$ cat config.mk
export PLATFORM = ihp-sg13g2
export DESIGN_NAME = decode_queue
export DESIGN_NICKNAME = d
export VERILOG_FILES = /design/src/rtl/decode_queue.sv
export SDC_FILE = /design/constraint.sdc
export NUM_CORES = 1
export LEC_CHECK = 0
export BUFFER_PORTS_ARGS = -buffer_cell sg13g2_buf_2
export CAP_MARGIN = 30
export CORE_ASPECT_RATIO = 0.75
export CORE_MARGIN = 17
export CORE_UTILIZATION = 45
export DETAILED_ROUTE_END_ITERATION = 7
export PLACE_DENSITY = 0.67
export SETUP_SLACK_MARGIN = 0.2
export SKIP_CTS_REPAIR_TIMING = 1
export SLEW_MARGIN = 25
export SYNTH_ARGS = -nofsm -noshare
export SYNTH_HDL_FRONTEND = slang
export SYNTH_SLANG_ARGS = --single-unit
$ cat constraint.sdc
create_clock -name clk -period 2.8 [get_ports clk]
set_clock_uncertainty 0.05 [all_clocks]
set_input_delay 0.56 -clock clk [delete_from_list [all_inputs] [get_ports clk]]
set_output_delay 0.56 -clock clk [all_outputs]
set_load 0.05 [all_outputs]
$ cat src/rtl/decode_queue.sv
// RV32I front-end decode stage: decodes the fetched instruction combinationally
// and buffers the decoded fields in a small in-order queue ahead of execute.
module decode_queue #(
  parameter int XLEN  = 32,
  parameter int DEPTH = 2
) (
  input  logic            clk,
  input  logic            rst_n,
  input  logic            in_valid,
  output logic            in_ready,
  input  logic [31:0]     in_instr,
  input  logic [XLEN-1:0] in_pc,
  input  logic            flush_i,
  output logic [4:0]      rs1_addr_o,
  output logic [4:0]      rs2_addr_o,
  output logic            out_valid,
  input  logic            out_ready,
  output logic [31:0]     out_instr,
  output logic [XLEN-1:0] out_pc,
  output logic [XLEN-1:0] out_imm,
  output logic [4:0]      out_rd,
  output logic            out_rd_we,
  output logic            out_rs1_en,
  output logic            out_rs2_en,
  output logic            out_illegal
);

  localparam int PTR_W = (DEPTH > 1) ? $clog2(DEPTH) : 1;
  localparam int CNT_W = $clog2(DEPTH + 1);

  localparam logic [6:0] OPC_LOAD   = 7'b0000011;
  localparam logic [6:0] OPC_STORE  = 7'b0100011;
  localparam logic [6:0] OPC_OP     = 7'b0110011;
  localparam logic [6:0] OPC_OP_IMM = 7'b0010011;
  localparam logic [6:0] OPC_BRANCH = 7'b1100011;
  localparam logic [6:0] OPC_LUI    = 7'b0110111;
  localparam logic [6:0] OPC_AUIPC  = 7'b0010111;
  localparam logic [6:0] OPC_JAL    = 7'b1101111;
  localparam logic [6:0] OPC_JALR   = 7'b1100111;
  localparam logic [6:0] OPC_SYSTEM = 7'b1110011;

  typedef struct packed {
    logic [31:0]     instr;
    logic [XLEN-1:0] pc;
    logic [XLEN-1:0] imm;
    logic [4:0]      rd;
    logic            rd_we;
    logic            rs1_en;
    logic            rs2_en;
    logic            illegal;
  } entry_t;

  function automatic logic [PTR_W-1:0] ptr_inc(input logic [PTR_W-1:0] p);
    if (p == PTR_W'(DEPTH - 1)) begin
      return {PTR_W{1'b0}};
    end else begin
      return p + PTR_W'(1);
    end
  endfunction

  logic [6:0]       w_opcode;
  logic             w_rs1_en;
  logic             w_rs2_en;
  logic             w_wb;
  logic             w_illegal;
  logic             w_rd_we;
  logic [4:0]       w_rd;
  logic [31:0]      w_imm32;
  logic [XLEN-1:0]  w_imm;
  entry_t           w_entry;
  entry_t           w_head;
  logic             w_push;
  logic             w_pop;

  entry_t           r_mem [DEPTH];
  logic [PTR_W-1:0] r_wptr;
  logic [PTR_W-1:0] r_rptr;
  logic [CNT_W-1:0] r_count;

  assign w_opcode = in_instr[6:0];

  // Opcode classification and immediate selection for the incoming instruction.
  always_comb begin
    w_rs1_en  = 1'b0;
    w_rs2_en  = 1'b0;
    w_wb      = 1'b0;
    w_illegal = 1'b0;
    w_imm32   = 32'd0;
    case (w_opcode)
      OPC_LOAD: begin
        w_rs1_en = 1'b1;
        w_wb     = 1'b1;
        w_imm32  = {{20{in_instr[31]}}, in_instr[31:20]};
      end
      OPC_STORE: begin
        w_rs1_en = 1'b1;
        w_rs2_en = 1'b1;
        w_imm32  = {{20{in_instr[31]}}, in_instr[31:25], in_instr[11:7]};
      end
      OPC_OP: begin
        w_rs1_en = 1'b1;
        w_rs2_en = 1'b1;
        w_wb     = 1'b1;
      end
      OPC_OP_IMM: begin
        w_rs1_en = 1'b1;
        w_wb     = 1'b1;
        w_imm32  = {{20{in_instr[31]}}, in_instr[31:20]};
      end
      OPC_BRANCH: begin
        w_rs1_en = 1'b1;
        w_rs2_en = 1'b1;
        w_imm32  = {{19{in_instr[31]}}, in_instr[31], in_instr[7],
                    in_instr[30:25], in_instr[11:8], 1'b0};
      end
      OPC_LUI, OPC_AUIPC: begin
        w_wb    = 1'b1;
        w_imm32 = {in_instr[31:12], 12'd0};
      end
      OPC_JAL: begin
        w_wb    = 1'b1;
        w_imm32 = {{11{in_instr[31]}}, in_instr[31], in_instr[19:12],
                   in_instr[20], in_instr[30:21], 1'b0};
      end
      OPC_JALR: begin
        w_rs1_en = 1'b1;
        w_wb     = 1'b1;
        w_imm32  = {{20{in_instr[31]}}, in_instr[31:20]};
      end
      OPC_SYSTEM: begin
        w_imm32 = {{20{in_instr[31]}}, in_instr[31:20]};
      end
      default: begin
        w_illegal = 1'b1;
      end
    endcase
  end

  generate
    if (XLEN > 32) begin : g_imm_ext
      assign w_imm = {{(XLEN-32){w_imm32[31]}}, w_imm32};
    end else begin : g_imm_direct
      assign w_imm = w_imm32;
    end
  endgenerate

  // x0 is never a real destination, so writes to it are suppressed at decode.
  assign w_rd_we    = w_wb & (in_instr[11:7] != 5'd0);
  assign w_rd       = w_rd_we ? in_instr[11:7] : 5'd0;
  assign rs1_addr_o = w_rs1_en ? in_instr[19:15] : 5'd0;
  assign rs2_addr_o = w_rs2_en ? in_instr[24:20] : 5'd0;

  assign w_entry.instr   = in_instr;
  assign w_entry.pc      = in_pc;
  assign w_entry.imm     = w_imm;
  assign w_entry.rd      = w_rd;
  assign w_entry.rd_we   = w_rd_we;
  assign w_entry.rs1_en  = w_rs1_en;
  assign w_entry.rs2_en  = w_rs2_en;
  assign w_entry.illegal = w_illegal;

  // Readiness depends only on stored occupancy: a full queue never accepts even on a pop.
  assign in_ready  = (r_count < CNT_W'(DEPTH)) & ~flush_i;
  assign out_valid = (r_count != {CNT_W{1'b0}});
  assign w_push    = in_valid & in_ready;
  assign w_pop     = out_valid & out_ready;

  // Queue storage, pointers and occupancy; flush overrides push and pop.
  always_ff @(posedge clk or negedge rst_n) begin
    if (!rst_n) begin
      r_wptr  <= {PTR_W{1'b0}};
      r_rptr  <= {PTR_W{1'b0}};
      r_count <= {CNT_W{1'b0}};
      for (int i = 0; i < DEPTH; i++) begin
        r_mem[i] <= '0;
      end
    end else if (flush_i) begin
      r_wptr  <= {PTR_W{1'b0}};
      r_rptr  <= {PTR_W{1'b0}};
      r_count <= {CNT_W{1'b0}};
    end else begin
      if (w_push) begin
        r_mem[r_wptr] <= w_entry;
        r_wptr        <= ptr_inc(r_wptr);
      end
      if (w_pop) begin
        r_rptr <= ptr_inc(r_rptr);
      end
      case ({w_push, w_pop})
        2'b10:   r_count <= r_count + CNT_W'(1);
        2'b01:   r_count <= r_count - CNT_W'(1);
        default: r_count <= r_count;
      endcase
    end
  end

  // Head fields are forced to zero whenever the queue is empty.
  assign w_head      = out_valid ? r_mem[r_rptr] : '0;
  assign out_instr   = w_head.instr;
  assign out_pc      = w_head.pc;
  assign out_imm     = w_head.imm;
  assign out_rd      = w_head.rd;
  assign out_rd_we   = w_head.rd_we;
  assign out_rs1_en  = w_head.rs1_en;
  assign out_rs2_en  = w_head.rs2_en;
  assign out_illegal = w_head.illegal;

endmodule

==> results of run 1 <==
[final cells by class]
class                           instances  area [sq um]
Timing Repair Buffer                  338          2880
Sequential cell                       214         10500
Clock buffer                           33          1390
Multi-Input combinational cell        747          7520
Fill cell                            2254         18900
Clock inverter                          1          7.26
Inverter                               41           223
[registers in the layout, summed over array words and instances, names as in the netlist]
register and count:
r_wptr 1, r_rptr 1, r_mem 210, r_count 2
[tightest hold or removal path: stages (launching register included)]
cell and delay (ps):
dfrbpq_1 170, nand2_1 40, o21ai_1 40
[layer usage]
metal | part of all wire | track usage
Metal2 | 0.50 | 0.200
Metal3 | 0.49 | 0.162
Metal4 | 0.015 | 0
Metal5 | 0 | 0
[Yosys cell counts, types with 5 or more instances]
cell,n
a21o_1,19
and2_1,19
buf_8,8
buf_4,18
o21ai_1,75
or2_1,5
nand3_1,47
a21oi_1,127
buf_2,18
buf_1,48
a22oi_1,9
mux2_1,104
dfrbpq_1,214
nand2b_1,112
nor2_1,8
nand2_1,199
inv_1,41
[worst paths after layout]
path	endpoint	slack, ps	cells past startpoint
worst max register to register	r_mem[35]	1190	7
worst min-delay path	r_mem[84]	230	2
worst min register to register	r_mem[84]	230	2
max in group asynchronous	r_mem[94]	1440	4
min in group asynchronous	r_mem[149]	580	2
worst max-delay path	out_instr[8]	520	5
[metrics by stage]
stage	power, W	instances
after floorplan	0.00600	1095
after global placement	0.00638	1340
after detailed placement	0.00641	1340
after CTS	0.00886	1374
after global routing	0.00911	1374
final	0.00883	1374
[power groups by stage]
stage | combinational [W] | sequential [W] | clock (W)
final | 0.00123 | 0.00514 | 0.00246
after global routing | 0.00134 | 0.00519 | 0.00259
after CTS | 0.00124 | 0.00515 | 0.00248
after detailed placement | 0.00123 | 0.00517 | 0
after global placement | 0.00121 | 0.00517 | 0
after floorplan | 0.000889 | 0.00511 | 0
[logic make-up after synthesis]
family | after synthesis
AO/OA/AOI/OAI | 231
XOR/XNOR | 2
buffers and inverters | 134
AND/OR/NAND/NOR | 410
flip-flops | 214
multiplexers | 104
==> report_table.html, run 1 <==
<table>
<tr><th>Metric</th><th>Value</th></tr>
<tr><th colspan="2">Status</th></tr>
<tr><td>Result of the run</td><td>completed</td></tr>
<tr><th colspan="2">Setup path</th></tr>
<tr><td>Kind of capture point of the worst setup path</td><td>output pin</td></tr>
<tr><td>Crit path largest cell delay</td><td>510 ps</td></tr>
<tr><td>Critical path launch point type</td><td>flop</td></tr>
<tr><td>CP bufs+invs</td><td>3</td></tr>
<tr><td>R2r startpoint</td><td>r_count[1]</td></tr>
<tr><td>Top Family by Delay on Critical Path</td><td>buffers and inverters</td></tr>
<tr><td>Required time worst endpoint</td><td>2190 ps</td></tr>
<tr><td>Worst path slowest cell</td><td>nor2_1</td></tr>
<tr><td>Worst EP arrival</td><td>1670 ps</td></tr>
<tr><td>Cells traversed along the worst timing path</td><td>nor2_1 -&gt; buf_2 -&gt; buf_1 -&gt; a21oi_1 -&gt; buf_2</td></tr>
<tr><td>Critical Path Most Common Cell</td><td>buf_2</td></tr>
<tr><td>Maximum fanout along the worst path</td><td>8</td></tr>
<tr><td>CP Launch Point</td><td>r_count[1]</td></tr>
<tr><td>Worst Path Class, Setup</td><td>flop to output pin</td></tr>
<tr><th colspan="2">Floorplanning</th></tr>
<tr><td>Number of tap cells inserted</td><td>0</td></tr>
<tr><td>Total Die Area</td><td>0.0581 sq mm</td></tr>
<tr><td>CORE AREA</td><td>0.0414 sq mm</td></tr>
<tr><td>Initial standard-cell utilization of the core</td><td>0.465</td></tr>
<tr><td>Chip Width</td><td>273 um</td></tr>
<tr><td>Std cell rows</td><td>46</td></tr>
<tr><td>Die Y-Extent</td><td>213 um</td></tr>
<tr><td>I/O pin count</td><td>186</td></tr>
<tr><th colspan="2">STA</th></tr>
<tr><td>Setup ws final</td><td>522 ps</td></tr>
<tr><td>Remaining max-slew budget at the tightest pin</td><td>0.750</td></tr>
<tr><td>Worst-margin pin slew</td><td>627 ps</td></tr>
<tr><td>Period utilization</td><td>0.814</td></tr>
<tr><td>Worst hold slack across all endpoints</td><td>232 ps</td></tr>
<tr><td>Final count of negative-setup-slack endpoints</td><td>0</td></tr>
<tr><td>Number of max-fanout violations in the final report</td><td>0</td></tr>
<tr><td>Maximum clock rate</td><td>439 MHz</td></tr>
<tr><td>Setup_tns</td><td>0 ps</td></tr>
<tr><td>Hold Fails Final Rpt</td><td>0</td></tr>
<tr><td>Final-report max-slew violation count</td><td>0</td></tr>
<tr><td>Setup repair after global routing missed its margin</td><td>false</td></tr>
<tr><td>Min cycle time layout</td><td>2280 ps</td></tr>
<tr><th colspan="2">Clock network</th></tr>
<tr><td>Clock tree from TritonCTS</td><td>built</td></tr>
<tr><td>CTS Buf Count</td><td>32</td></tr>
<tr><td>H-Tree Depth</td><td>2</td></tr>
<tr><td>Maximum root-to-sink buffer count</td><td>3</td></tr>
<tr><td>Later-pin clock latency in the skew report</td><td>300 ps</td></tr>
<tr><td>Clk sinks</td><td>214</td></tr>
<tr><td>Clk pin slew, worst setup/hold paths</td><td>roughly 30 ps</td></tr>
<tr><td>Root buf cell</td><td>buf_8</td></tr>
<tr><th colspan="2">Run</th></tr>
<tr><td>Max-cap violations</td><td>0</td></tr>
<tr><th colspan="2">Final layout</th></tr>
<tr><td>Area of all placed cells without fillers</td><td>0.0225 sq mm</td></tr>
<tr><td>Post-layout net count</td><td>1443</td></tr>
<tr><td>Post-route core utilization</td><td>0.544</td></tr>
<tr><td>Antenna diodes</td><td>0</td></tr>
<tr><td>Synth-to-layout area growth</td><td>17.0%</td></tr>
<tr><td>Share of layout cells above drive strength 1</td><td>0.179</td></tr>
<tr><td>Most frequent cells in the layout</td><td>dfrbpq_1 (214), nand2_1 (199), buf_2 (199)</td></tr>
<tr><td>Most common cell after layout, fill and taps aside</td><td>dfrbpq_1</td></tr>
<tr><th colspan="2">Placement</th></tr>
<tr><td>Detailed Place HPWL</td><td>31600 um</td></tr>
<tr><td>GP Congestion</td><td>0.539</td></tr>
<tr><td>Post-Place Setup Slack</td><td>572 ps</td></tr>
<tr><td>Number of port buffers</td><td>roughly 190</td></tr>
<tr><td>Area of placed instances</td><td>0.0211 sq mm</td></tr>
<tr><th colspan="2">Yosys</th></tr>
<tr><td>Share of Yosys cell area claimed by the top area cell type</td><td>0.545</td></tr>
<tr><td>Total number of yosys warnings</td><td>1</td></tr>
<tr><td>Leading cell types by total area after synthesis</td><td>dfrbpq_1 (55%), mux2_1 (9.8%), nand2_1 (7.5%)</td></tr>
<tr><td>Sequential fraction of the synthesis area</td><td>0.545</td></tr>
<tr><td>Netlist cell types</td><td>32</td></tr>
<tr><td>Per-instance average area after synthesis</td><td>17.6 sq um</td></tr>
<tr><td>Portion of netlist area occupied by mux cells</td><td>0.0981</td></tr>
<tr><td>Yosys reg bits</td><td>214</td></tr>
<tr><td>Area share of xor/xnor cells in the synthesized design</td><td>0.00151</td></tr>
<tr><td>Fraction of the mapped netlist area in simple logic gates</td><td>0.178</td></tr>
<tr><td>Cell accounting for the most synthesized area</td><td>dfrbpq_1</td></tr>
<tr><td>Synthesized-area fraction occupied by ao, oa, aoi and oai cells</td><td>0.114</td></tr>
<tr><td>Combinational family with the most area after synthesis</td><td>simple AND/OR/NAND/NOR gates</td></tr>
<tr><td>Synthesized area</td><td>slightly below 0.02 sq mm</td></tr>
<tr><td>Number of nets in the synthesized netlist</td><td>1164</td></tr>
<tr><td>Number of instances in the synthesized netlist</td><td>1095</td></tr>
<tr><td>Post-synth top flop</td><td>dfrbpq_1</td></tr>
<tr><th colspan="2">Power and ir drop</th></tr>
<tr><td>Internal Pwr Total</td><td>0.00705 W</td></tr>
<tr><td>Leakage power total</td><td>1330 nW</td></tr>
<tr><td>Proportion of power drawn by combinational gates</td><td>0.139</td></tr>
<tr><td>Part of the power in the clock network</td><td>0.278</td></tr>
<tr><td>Switch Pwr</td><td>approximately 0.0018 W</td></tr>
<tr><td>Worst-case vdd ir drop</td><td>5920 uV</td></tr>
<tr><td>Power density over the cells</td><td>approximately 400 mW/mm^2</td></tr>
<tr><td>Reg power frac</td><td>0.583</td></tr>
<tr><td>Switching Share</td><td>0.201</td></tr>
<tr><th colspan="2">Detailed routing</th></tr>
<tr><td>Total wire length</td><td>40700 um</td></tr>
<tr><td>Number of vias per cell after detailed routing</td><td>about 6.0</td></tr>
<tr><td>Total Metal3 wirelength after detailed routing</td><td>19800 um</td></tr>
<tr><td>Remaining number of nets flagged by the antenna check after routing</td><td>0</td></tr>
<tr><td>Starting DRC count in detailed routing</td><td>348</td></tr>
<tr><td>Wl on Metal2</td><td>20300 um</td></tr>
<tr><td>First-pass detailed-route iteration total</td><td>4</td></tr>
<tr><td>Routed wire per std cell</td><td>29.6 um</td></tr>
<tr><td>Residual DRC count</td><td>0</td></tr>
<tr><td>Total vias in the final route</td><td>8300</td></tr>
<tr><td>Routed length on Metal4</td><td>601 um</td></tr>
<tr><th colspan="2">Global routing</th></tr>
<tr><td>Global-route wire length before repair</td><td>about 60000 um</td></tr>
<tr><td>Via count of the first global-routing pass</td><td>a little under 9000</td></tr>
<tr><td>Overflow after GRT</td><td>0</td></tr>
<tr><td>Antenna violations before repair</td><td>0</td></tr>
<tr><td>Pin count of the biggest net entering global routing</td><td>9</td></tr>
<tr><td>Aggregate global-route resource usage</td><td>0.0896</td></tr>
<tr><th colspan="2">Worst hold path</th></tr>
<tr><td>Hold WC Path Type</td><td>flop to flop</td></tr>
<tr><td>Startpoint of the lowest-slack hold path</td><td>r_mem[84]</td></tr>
</table>
Note: power is estimated with default switching activity, not from simulation.
==> run 2, diff against run 1 <==
Settings changed: ABC_AREA set to 1.
Clock period 2.8 ns to 2.1 ns, I/O delays scaled along.
==> report_table.html, run 2 <==
<table>
<tr><th>Metric</th><th>Value</th></tr>
<tr><th colspan="2">Status</th></tr>
<tr><td>Result of the run</td><td>completed</td></tr>
<tr><th colspan="2">Detailed routing</th></tr>
<tr><td>Total Metal3 wirelength after detailed routing</td><td>19100 um (-3.6%)</td></tr>
<tr><td>Total wire length</td><td>39900 um (-2.0%)</td></tr>
<tr><td>Number of vias per cell after detailed routing</td><td>5.81 (-3.8%)</td></tr>
<tr><td>Residual DRC count</td><td>0 (unchanged)</td></tr>
<tr><td>Wl on Metal2</td><td>20300 um (-0.11%)</td></tr>
<tr><td>Starting DRC count in detailed routing</td><td>366 (+5.2%)</td></tr>
<tr><td>First-pass detailed-route iteration total</td><td>4 (unchanged)</td></tr>
<tr><td>Remaining number of nets flagged by the antenna check after routing</td><td>0 (unchanged)</td></tr>
<tr><td>Routed length on Metal4</td><td>513 um (-15%)</td></tr>
<tr><td>Total vias in the final route</td><td>8774 (+5.7%)</td></tr>
<tr><td>Routed wire per std cell</td><td>26.4 um (-11%)</td></tr>
<tr><th colspan="2">Final layout</th></tr>
<tr><td>Most frequent cells in the layout</td><td>nand2_1 (244), dfrbpq_1 (214), o21ai_1 (193)</td></tr>
<tr><td>Post-layout net count</td><td>1579 (+9.4%)</td></tr>
<tr><td>Register with the most flip-flops</td><td>r_mem</td></tr>
<tr><td>Leading registers by flop count</td><td>r_mem (210), r_count (2)</td></tr>
<tr><td>Share of layout cells above drive strength 1</td><td>0.205 (+0.0263)</td></tr>
<tr><td>Fillers</td><td>2254 (unchanged)</td></tr>
<tr><td>Number of flip-flops in the largest register</td><td>210 (unchanged)</td></tr>
<tr><td>Most common cell after layout, fill and taps aside</td><td>nand2_1</td></tr>
<tr><td>Post-route core utilization</td><td>0.562 (+0.0185)</td></tr>
<tr><td>Antenna diodes</td><td>0 (unchanged)</td></tr>
<tr><td>Synth-to-layout area growth</td><td>22.6%</td></tr>
<tr><th colspan="2">Setup path</th></tr>
<tr><td>Top Family by Delay on Critical Path</td><td>buffers and inverters</td></tr>
<tr><td>Worst Path Class, Setup</td><td>input pin to output pin</td></tr>
<tr><td>CP bufs+invs</td><td>4 (+1)</td></tr>
<tr><td>Worst path slowest cell</td><td>buf_2</td></tr>
<tr><td>Critical path launch point type</td><td>input pin</td></tr>
<tr><td>Cells traversed along the worst timing path</td><td>buf_2 -&gt; nor2_1 -&gt; nand2_2 -&gt; inv_2 -&gt; o21ai_1 -&gt; a21oi_1 -&gt; inv_2 -&gt; nor2_1 -&gt; buf_2</td></tr>
<tr><td>Required time worst endpoint</td><td>1630 ps (-560 ps)</td></tr>
<tr><td>Reg2reg path depth</td><td>8 (+1)</td></tr>
<tr><td>Worst EP arrival</td><td>1360 ps (-310 ps)</td></tr>
<tr><td>Crit path largest cell delay</td><td>160 ps (-350 ps)</td></tr>
<tr><td>Worst reg2reg endpoint</td><td>r_mem[95]</td></tr>
<tr><td>Maximum fanout along the worst path</td><td>7 (-1)</td></tr>
<tr><td>R2r startpoint</td><td>r_count[1]</td></tr>
<tr><td>Setup slack of the most critical reg-to-reg path</td><td>630 ps (-560 ps)</td></tr>
<tr><td>Kind of capture point of the worst setup path</td><td>output pin</td></tr>
<tr><th colspan="2">Yosys</th></tr>
<tr><td>Number of nets in the synthesized netlist</td><td>1258 (+8.1%)</td></tr>
<tr><td>Yosys reg bits</td><td>214 (unchanged)</td></tr>
<tr><td>Count leader, synth</td><td>nand2_1</td></tr>
<tr><td>Number of instances in the synthesized netlist</td><td>1189 (+8.6%)</td></tr>
<tr><td>Synthesized area</td><td>0.0187 sq mm (-2.6%)</td></tr>
<tr><td>Per-instance average area after synthesis</td><td>15.8 sq um (-10%)</td></tr>
<tr><td>Cell accounting for the most synthesized area</td><td>dfrbpq_1</td></tr>
<tr><td>Netlist cell types</td><td>25 (-22%)</td></tr>
<tr><td>Share of Yosys cell area claimed by the top area cell type</td><td>0.559 (+0.0143)</td></tr>
<tr><td>Commonest cells in the synthesized netlist</td><td>nand2_1 (245), dfrbpq_1 (214), o21ai_1 (193)</td></tr>
<tr><td>Leading cell types by total area after synthesis</td><td>dfrbpq_1 (56%), nand2_1 (9.5%), o21ai_1 (9.3%)</td></tr>
<tr><td>Post-synth top flop</td><td>dfrbpq_1</td></tr>
<tr><td>Total number of yosys warnings</td><td>1 (unchanged)</td></tr>
<tr><td>Sequential fraction of the synthesis area</td><td>0.559 (+0.0143)</td></tr>
<tr><th colspan="2">Power and ir drop</th></tr>
<tr><td>Leakage power total</td><td>1270 nW (-4.3%)</td></tr>
<tr><td>Power density over the cells</td><td>737 mW/mm^2 (+88%)</td></tr>
<tr><td>Reg power frac</td><td>0.470 (-0.113)</td></tr>
<tr><td>Switching Share</td><td>0.313 (+0.113)</td></tr>
<tr><td>Worst-case vdd ir drop</td><td>8790 uV (+49%)</td></tr>
<tr><td>Part of the power in the clock network</td><td>0.193 (-0.085)</td></tr>
<tr><td>Pwr Total</td><td>0.0169 W (+92%)</td></tr>
<tr><td>Proportion of power drawn by combinational gates</td><td>0.337 (+0.198)</td></tr>
<tr><td>Internal Pwr Total</td><td>0.0116 W (+65%)</td></tr>
<tr><td>Switch Pwr</td><td>0.00531 W (+200%)</td></tr>
<tr><th colspan="2">Floorplanning</th></tr>
<tr><td>Chip Width</td><td>270 um (-1.1%)</td></tr>
<tr><td>Std cell rows</td><td>46 (unchanged)</td></tr>
<tr><td>CORE AREA</td><td>0.0409 sq mm (-1.2%)</td></tr>
<tr><td>I/O pin count</td><td>186 (unchanged)</td></tr>
<tr><td>Initial standard-cell utilization of the core</td><td>0.458 (-0.00633)</td></tr>
<tr><td>Die Y-Extent</td><td>211 um (-1.1%)</td></tr>
<tr><td>Number of tap cells inserted</td><td>0 (unchanged)</td></tr>
<tr><td>Total Die Area</td><td>0.0568 sq mm (-2.2%)</td></tr>
<tr><th colspan="2">STA</th></tr>
<tr><td>Number of max-fanout violations in the final report</td><td>0 (unchanged)</td></tr>
<tr><td>Setup repair after global routing missed its margin</td><td>true</td></tr>
<tr><td>Hold Fails Final Rpt</td><td>0 (unchanged)</td></tr>
<tr><td>Setup ws final</td><td>272 ps (-250 ps)</td></tr>
<tr><td>Final-report max-slew violation count</td><td>0 (unchanged)</td></tr>
<tr><td>Remaining max-slew budget at the tightest pin</td><td>0.814 (+0.0638)</td></tr>
<tr><td>Worst-margin pin slew</td><td>467 ps (-160 ps)</td></tr>
<tr><td>Min cycle time layout</td><td>1830 ps</td></tr>
<tr><td>Period utilization</td><td>0.871</td></tr>
<tr><td>Final count of negative-setup-slack endpoints</td><td>0 (unchanged)</td></tr>
<tr><td>Setup_tns</td><td>0 ps (unchanged)</td></tr>
<tr><td>Maximum clock rate</td><td>between 500 and 600 MHz</td></tr>
<tr><th colspan="2">Placement</th></tr>
<tr><td>GP Congestion</td><td>0.567 (+5.2%)</td></tr>
<tr><td>Number of port buffers</td><td>185 (unchanged)</td></tr>
<tr><td>Post-Place Setup Slack</td><td>215 ps (-357 ps)</td></tr>
<tr><td>Detailed Place HPWL</td><td>31500 um (-0.43%)</td></tr>
<tr><th colspan="2">Clock network</th></tr>
<tr><td>Later-pin clock latency in the skew report</td><td>300 ps (about the same)</td></tr>
<tr><td>Root buf cell</td><td>buf_8</td></tr>
<tr><td>CTS Buf Count</td><td>32 (unchanged)</td></tr>
<tr><td>Clock tree from TritonCTS</td><td>built</td></tr>
<tr><td>Clk sinks</td><td>214 (unchanged)</td></tr>
<tr><td>Maximum root-to-sink buffer count</td><td>3 (unchanged)</td></tr>
<tr><td>Clk pin slew, worst setup/hold paths</td><td>30 ps (about the same)</td></tr>
<tr><td>H-Tree Depth</td><td>2 (unchanged)</td></tr>
<tr><th colspan="2">Global routing</th></tr>
<tr><td>Pin count of the biggest net entering global routing</td><td>9 (unchanged)</td></tr>
<tr><td>Aggregate global-route resource usage</td><td>0.0893 (-0.000333)</td></tr>
<tr><td>Antenna violations before repair</td><td>0 (unchanged)</td></tr>
<tr><td>Via count of the first global-routing pass</td><td>9106 (+2.1%)</td></tr>
<tr><td>Overflow after GRT</td><td>0 (unchanged)</td></tr>
<tr><td>Global-route wire length before repair</td><td>61100 um (-0.91%)</td></tr>
<tr><th colspan="2">Worst hold path</th></tr>
<tr><td>Hold WC Path Type</td><td>input pin to flop</td></tr>
<tr><td>Worst hold stages</td><td>2 (unchanged)</td></tr>
<tr><td>Startpoint of the lowest-slack hold path</td><td>flush_i</td></tr>
<tr><td>Capture endpoint of the worst hold path</td><td>r_rptr</td></tr>
<tr><th colspan="2">Run</th></tr>
<tr><td>Max-cap violations</td><td>0 (unchanged)</td></tr>
</table>
run 2: cell count changes after synthesis, moves of 21 or more:
cell      before  now
a21oi_1      127  148
inv_1         41  137
mux2_1       104   43
nand2_1      199  245
nand2_2        0   22
nand2b_1     112    1
nand3_1       47   12
nor2_1         8   67
o21ai_1       75  193
run 2: kinds of logic (layout without fill, tap and decap cells):
family,Yosys count,count (layout),synth area share
and+or+nand+nor,359,359,0.147
buffers and inverters,225,546,0.0819
muxes,43,43,0.0416
DFF,214,214,0.559
AOI/OAI and AO/OA,348,348,0.170
run 2: worst max path at each step:
stage,start,endpoint,slack (ps),cells after the start
6_report,in_instr[3],rs2_addr_o[3],270,9
5_1_grt,r_count[1],out_pc[17],170,8
4_1_cts,r_count[1],out_pc[17],40,8
3_5_place_dp,in_instr[3],rs2_addr_o[0],220,9
3_3_place_gp,in_instr[0],rs2_addr_o[0],230,10
2_1_floorplan,in_instr[2],rs2_addr_o[0],390,7
run 2: layout make-up:
type                    count  area, sq um  area share
inverters                 142          791      0.0344
clock inverters             1         7.26    0.000316
repair buffers            370         3520       0.153
clock buffers              33         1390      0.0604
multi-input cells         750         6800       0.296
flip-flops and latches    214        10500       0.456
run 2: through the flow:
step	instance area (sq um)	hold WS, ps	cells
2_1_floorplan	18700	217	1189
3_3_place_gp	21200	230	1476
3_5_place_dp	21200	233	1476
4_1_cts	22600	194	1510
5_1_grt	23000	200	1510
6_report	23000	218	1510
run 2: power by group through the flow:
stage / Sequential (W) / Clock, W / Combinational, W
final: 0.00796 / 0.00327 / 0.00571
after detailed placement: 0.00801 / 0 / 0.00536
after floorplan: 0.00789 / 0 / 0.00365
after CTS: 0.00796 / 0.00330 / 0.00539
after global placement: 0.00798 / 0 / 0.00530
after global routing: 0.00805 / 0.00345 / 0.00619
run 2: layer usage:
layer,vias up,global-route usage,share of wire
Metal1,4671,-,-
Metal5,-,0,0
Metal3,110,0.156,0.48
Metal4,0,0,0.013
Metal2,3993,0.206,0.51
run 2: worst register-to-register path, delay by kind of cell (launching register included):
| kind | cells | stage delay (ps) |
|---|---|---|
| flip-flops | 1 | 190 |
| AO/OA/AOI/OAI | 1 | 80 |
| buffers and inverters | 3 | 580 |
| AND/OR/NAND/NOR | 4 | 460 |
==> run 3, diff against run 2 <==
Settings changed: ABC_AREA 1 to not set.
==> report_table.html, run 3 (synthesis results as in run 1) <==
<table>
<tr><th>Metric</th><th>Value</th></tr>
<tr><th colspan="2">Status</th></tr>
<tr><td>Result of the run</td><td>completed</td></tr>
<tr><th colspan="2">Global routing</th></tr>
<tr><td>Aggregate global-route resource usage</td><td>0.0912 (+0.00194)</td></tr>
<tr><td>Pin count of the biggest net entering global routing</td><td>9 (unchanged)</td></tr>
<tr><td>Overflow after GRT</td><td>0 (unchanged)</td></tr>
<tr><td>Antenna violations before repair</td><td>0 (unchanged)</td></tr>
<tr><td>Global-route wire length before repair</td><td>63000 um (+3.1%)</td></tr>
<tr><td>Via count of the first global-routing pass</td><td>9036 (-0.77%)</td></tr>
<tr><th colspan="2">Final layout</th></tr>
<tr><td>Share of layout cells above drive strength 1</td><td>0.192 (-0.0133)</td></tr>
<tr><td>Leading registers by flop count</td><td>r_mem (210), r_count (2)</td></tr>
<tr><td>Register with the most flip-flops</td><td>r_mem</td></tr>
<tr><td>Synth-to-layout area growth</td><td>17.9%</td></tr>
<tr><td>Post-layout net count</td><td>1460 (-7.5%)</td></tr>
<tr><td>Antenna diodes</td><td>0 (unchanged)</td></tr>
<tr><td>Number of flip-flops in the largest register</td><td>210 (unchanged)</td></tr>
<tr><td>Most common cell after layout, fill and taps aside</td><td>buf_2</td></tr>
<tr><td>Most frequent cells in the layout</td><td>buf_2 (213), dfrbpq_1 (212), nand2_1 (199)</td></tr>
<tr><th colspan="2">Floorplanning</th></tr>
<tr><td>CORE AREA</td><td>0.0414 sq mm (+1.2%)</td></tr>
<tr><td>Initial standard-cell utilization of the core</td><td>0.465 (+0.00633)</td></tr>
<tr><td>Chip Width</td><td>273 um (+1.1%)</td></tr>
<tr><td>Std cell rows</td><td>46 (unchanged)</td></tr>
<tr><td>I/O pin count</td><td>186 (unchanged)</td></tr>
<tr><td>Die Y-Extent</td><td>213 um (+1.1%)</td></tr>
<tr><td>Total Die Area</td><td>0.0581 sq mm (+2.2%)</td></tr>
<tr><td>Number of tap cells inserted</td><td>0 (unchanged)</td></tr>
<tr><th colspan="2">Detailed routing</th></tr>
<tr><td>Residual DRC count</td><td>0 (unchanged)</td></tr>
<tr><td>First-pass detailed-route iteration total</td><td>5 (+1)</td></tr>
<tr><td>Total wire length</td><td>41400 um (+3.6%)</td></tr>
<tr><td>Number of vias per cell after detailed routing</td><td>6.07 (+4.5%)</td></tr>
<tr><td>Starting DRC count in detailed routing</td><td>312 (-15%)</td></tr>
<tr><td>Remaining number of nets flagged by the antenna check after routing</td><td>0 (unchanged)</td></tr>
<tr><td>Routed wire per std cell</td><td>29.7 um (+12%)</td></tr>
<tr><td>Total vias in the final route</td><td>8447 (-3.7%)</td></tr>
<tr><th colspan="2">STA</th></tr>
<tr><td>Min cycle time layout</td><td>1840 ps (+11.5 ps)</td></tr>
<tr><td>Worst hold slack across all endpoints</td><td>231 ps (+12.8 ps)</td></tr>
<tr><td>Number of max-fanout violations in the final report</td><td>0 (unchanged)</td></tr>
<tr><td>Setup repair after global routing missed its margin</td><td>true</td></tr>
<tr><td>Final-report max-slew violation count</td><td>0 (unchanged)</td></tr>
<tr><td>Final count of negative-setup-slack endpoints</td><td>0 (unchanged)</td></tr>
<tr><td>Hold Fails Final Rpt</td><td>0 (unchanged)</td></tr>
<tr><td>Setup_tns</td><td>0 ps (unchanged)</td></tr>
<tr><td>Period utilization</td><td>0.876 (+0.00546)</td></tr>
<tr><td>Setup ws final</td><td>260 ps (-11.5 ps)</td></tr>
<tr><td>Maximum clock rate</td><td>544 MHz (-0.62%)</td></tr>
<tr><td>Remaining max-slew budget at the tightest pin</td><td>0.860 (+0.0465)</td></tr>
<tr><td>Worst-margin pin slew</td><td>350 ps (-117 ps)</td></tr>
<tr><th colspan="2">Placement</th></tr>
<tr><td>Detailed Place HPWL</td><td>32200 um (+2.4%)</td></tr>
<tr><td>GP Congestion</td><td>0.544 (-4.1%)</td></tr>
<tr><td>Number of port buffers</td><td>185 (unchanged)</td></tr>
<tr><td>Post-Place Setup Slack</td><td>201 ps (-14.4 ps)</td></tr>
<tr><th colspan="2">Setup path</th></tr>
<tr><td>Critical path launch point type</td><td>input pin</td></tr>
<tr><td>CP bufs+invs</td><td>2 (-2)</td></tr>
<tr><td>Worst EP arrival</td><td>1370 ps (about the same)</td></tr>
<tr><td>Maximum fanout along the worst path</td><td>8 (+1)</td></tr>
<tr><td>Crit path largest cell delay</td><td>250 ps (+90 ps)</td></tr>
<tr><td>Required time worst endpoint</td><td>1630 ps (about the same)</td></tr>
<tr><td>Worst Path Class, Setup</td><td>input pin to output pin</td></tr>
<tr><td>Kind of capture point of the worst setup path</td><td>output pin</td></tr>
<tr><td>Top Family by Delay on Critical Path</td><td>simple AND/OR/NAND/NOR gates</td></tr>
<tr><td>Worst path slowest cell</td><td>and3_1</td></tr>
<tr><td>Cells traversed along the worst timing path</td><td>buf_2 -&gt; nor2_1 -&gt; and2_1 -&gt; and3_1 -&gt; and2_1 -&gt; buf_2</td></tr>
<tr><th colspan="2">Clock network</th></tr>
<tr><td>Clock tree from TritonCTS</td><td>built</td></tr>
<tr><td>Maximum root-to-sink buffer count</td><td>3 (unchanged)</td></tr>
<tr><td>H-Tree Depth</td><td>2 (unchanged)</td></tr>
<tr><td>Clk pin slew, worst setup/hold paths</td><td>30 ps (about the same)</td></tr>
<tr><td>Later-pin clock latency in the skew report</td><td>300 ps (about the same)</td></tr>
<tr><td>CTS Buf Count</td><td>32 (unchanged)</td></tr>
<tr><td>Clk sinks</td><td>214 (unchanged)</td></tr>
<tr><td>Root buf cell</td><td>buf_8</td></tr>
<tr><th colspan="2">Run</th></tr>
<tr><td>Max-cap violations</td><td>0 (unchanged)</td></tr>
<tr><th colspan="2">Power and ir drop</th></tr>
<tr><td>Pwr Total</td><td>0.0118 W (-30%)</td></tr>
<tr><td>Worst-case vdd ir drop</td><td>35500 uV (+300%)</td></tr>
<tr><td>Power density over the cells</td><td>519 mW/mm^2 (-30%)</td></tr>
<tr><td>Leakage power total</td><td>1310 nW (+3.3%)</td></tr>
<tr><th colspan="2">Worst hold path</th></tr>
<tr><td>Hold WC Path Type</td><td>flop to flop</td></tr>
</table>
run 3: final cells by class:
type                            count  area, sq um
Multi-Input combinational cell    747         7530
Inverter                           41          223
Fill cell                        2266        18700
Sequential cell                   214        10500
Clock buffer                       33         1390
Clock inverter                      1         7.26
Timing Repair Buffer              355         3050
run 3: per-layer routing:
metal / vias to the layer above / part of all wire / track usage / wire length (um)
Metal4: 2 / 0.016 / 0 / 677
Metal5: - / 0.00085 / 0 / 35
Metal1: 4401 / - / - / -
Metal2: 3924 / 0.50 / 0.207 / 20900
Metal3: 120 / 0.48 / 0.162 / 19800
run 3: tightest hold or removal path: cells and delay by family (launching register included):
kind / cells / cell delay [ps]
and+or+nand+nor: 1 / 40
AOI/OAI and AO/OA: 1 / 40
DFF: 1 / 170
run 3: report_power, final:
group | switching [W] | internal [W]
clock network | 0.00116 | 0.00210
logic | 0.000926 | 0.000726
registers | 0.000276 | 0.00658
run 3: path summary, 6_finish.rpt:
path                              from            end  slack (ps)  cells past startpoint
min reg2reg                 r_mem[110]     r_mem[110]         230                      2
min                         r_mem[110]     r_mem[110]         230                      2
max in group asynchronous        rst_n      r_mem[21]        1010                      4
min in group asynchronous        rst_n      r_mem[31]         460                      2
max                        in_instr[2]  rs2_addr_o[1]         260                      6
max reg2reg                 r_count[1]     r_mem[177]         650                      5
run 3: stage by stage:
| step | instance area, sq um | util | cells |
|---|---|---|---|
| detailed placement | 21200 | 0.513 | 1357 |
| floorplan | 19200 | - | 1095 |
| global placement | 21200 | 0.513 | 1357 |
| finish | 22700 | 0.548 | 1391 |
| CTS | 22600 | 0.547 | 1391 |
| global route | 22700 | 0.548 | 1391 |
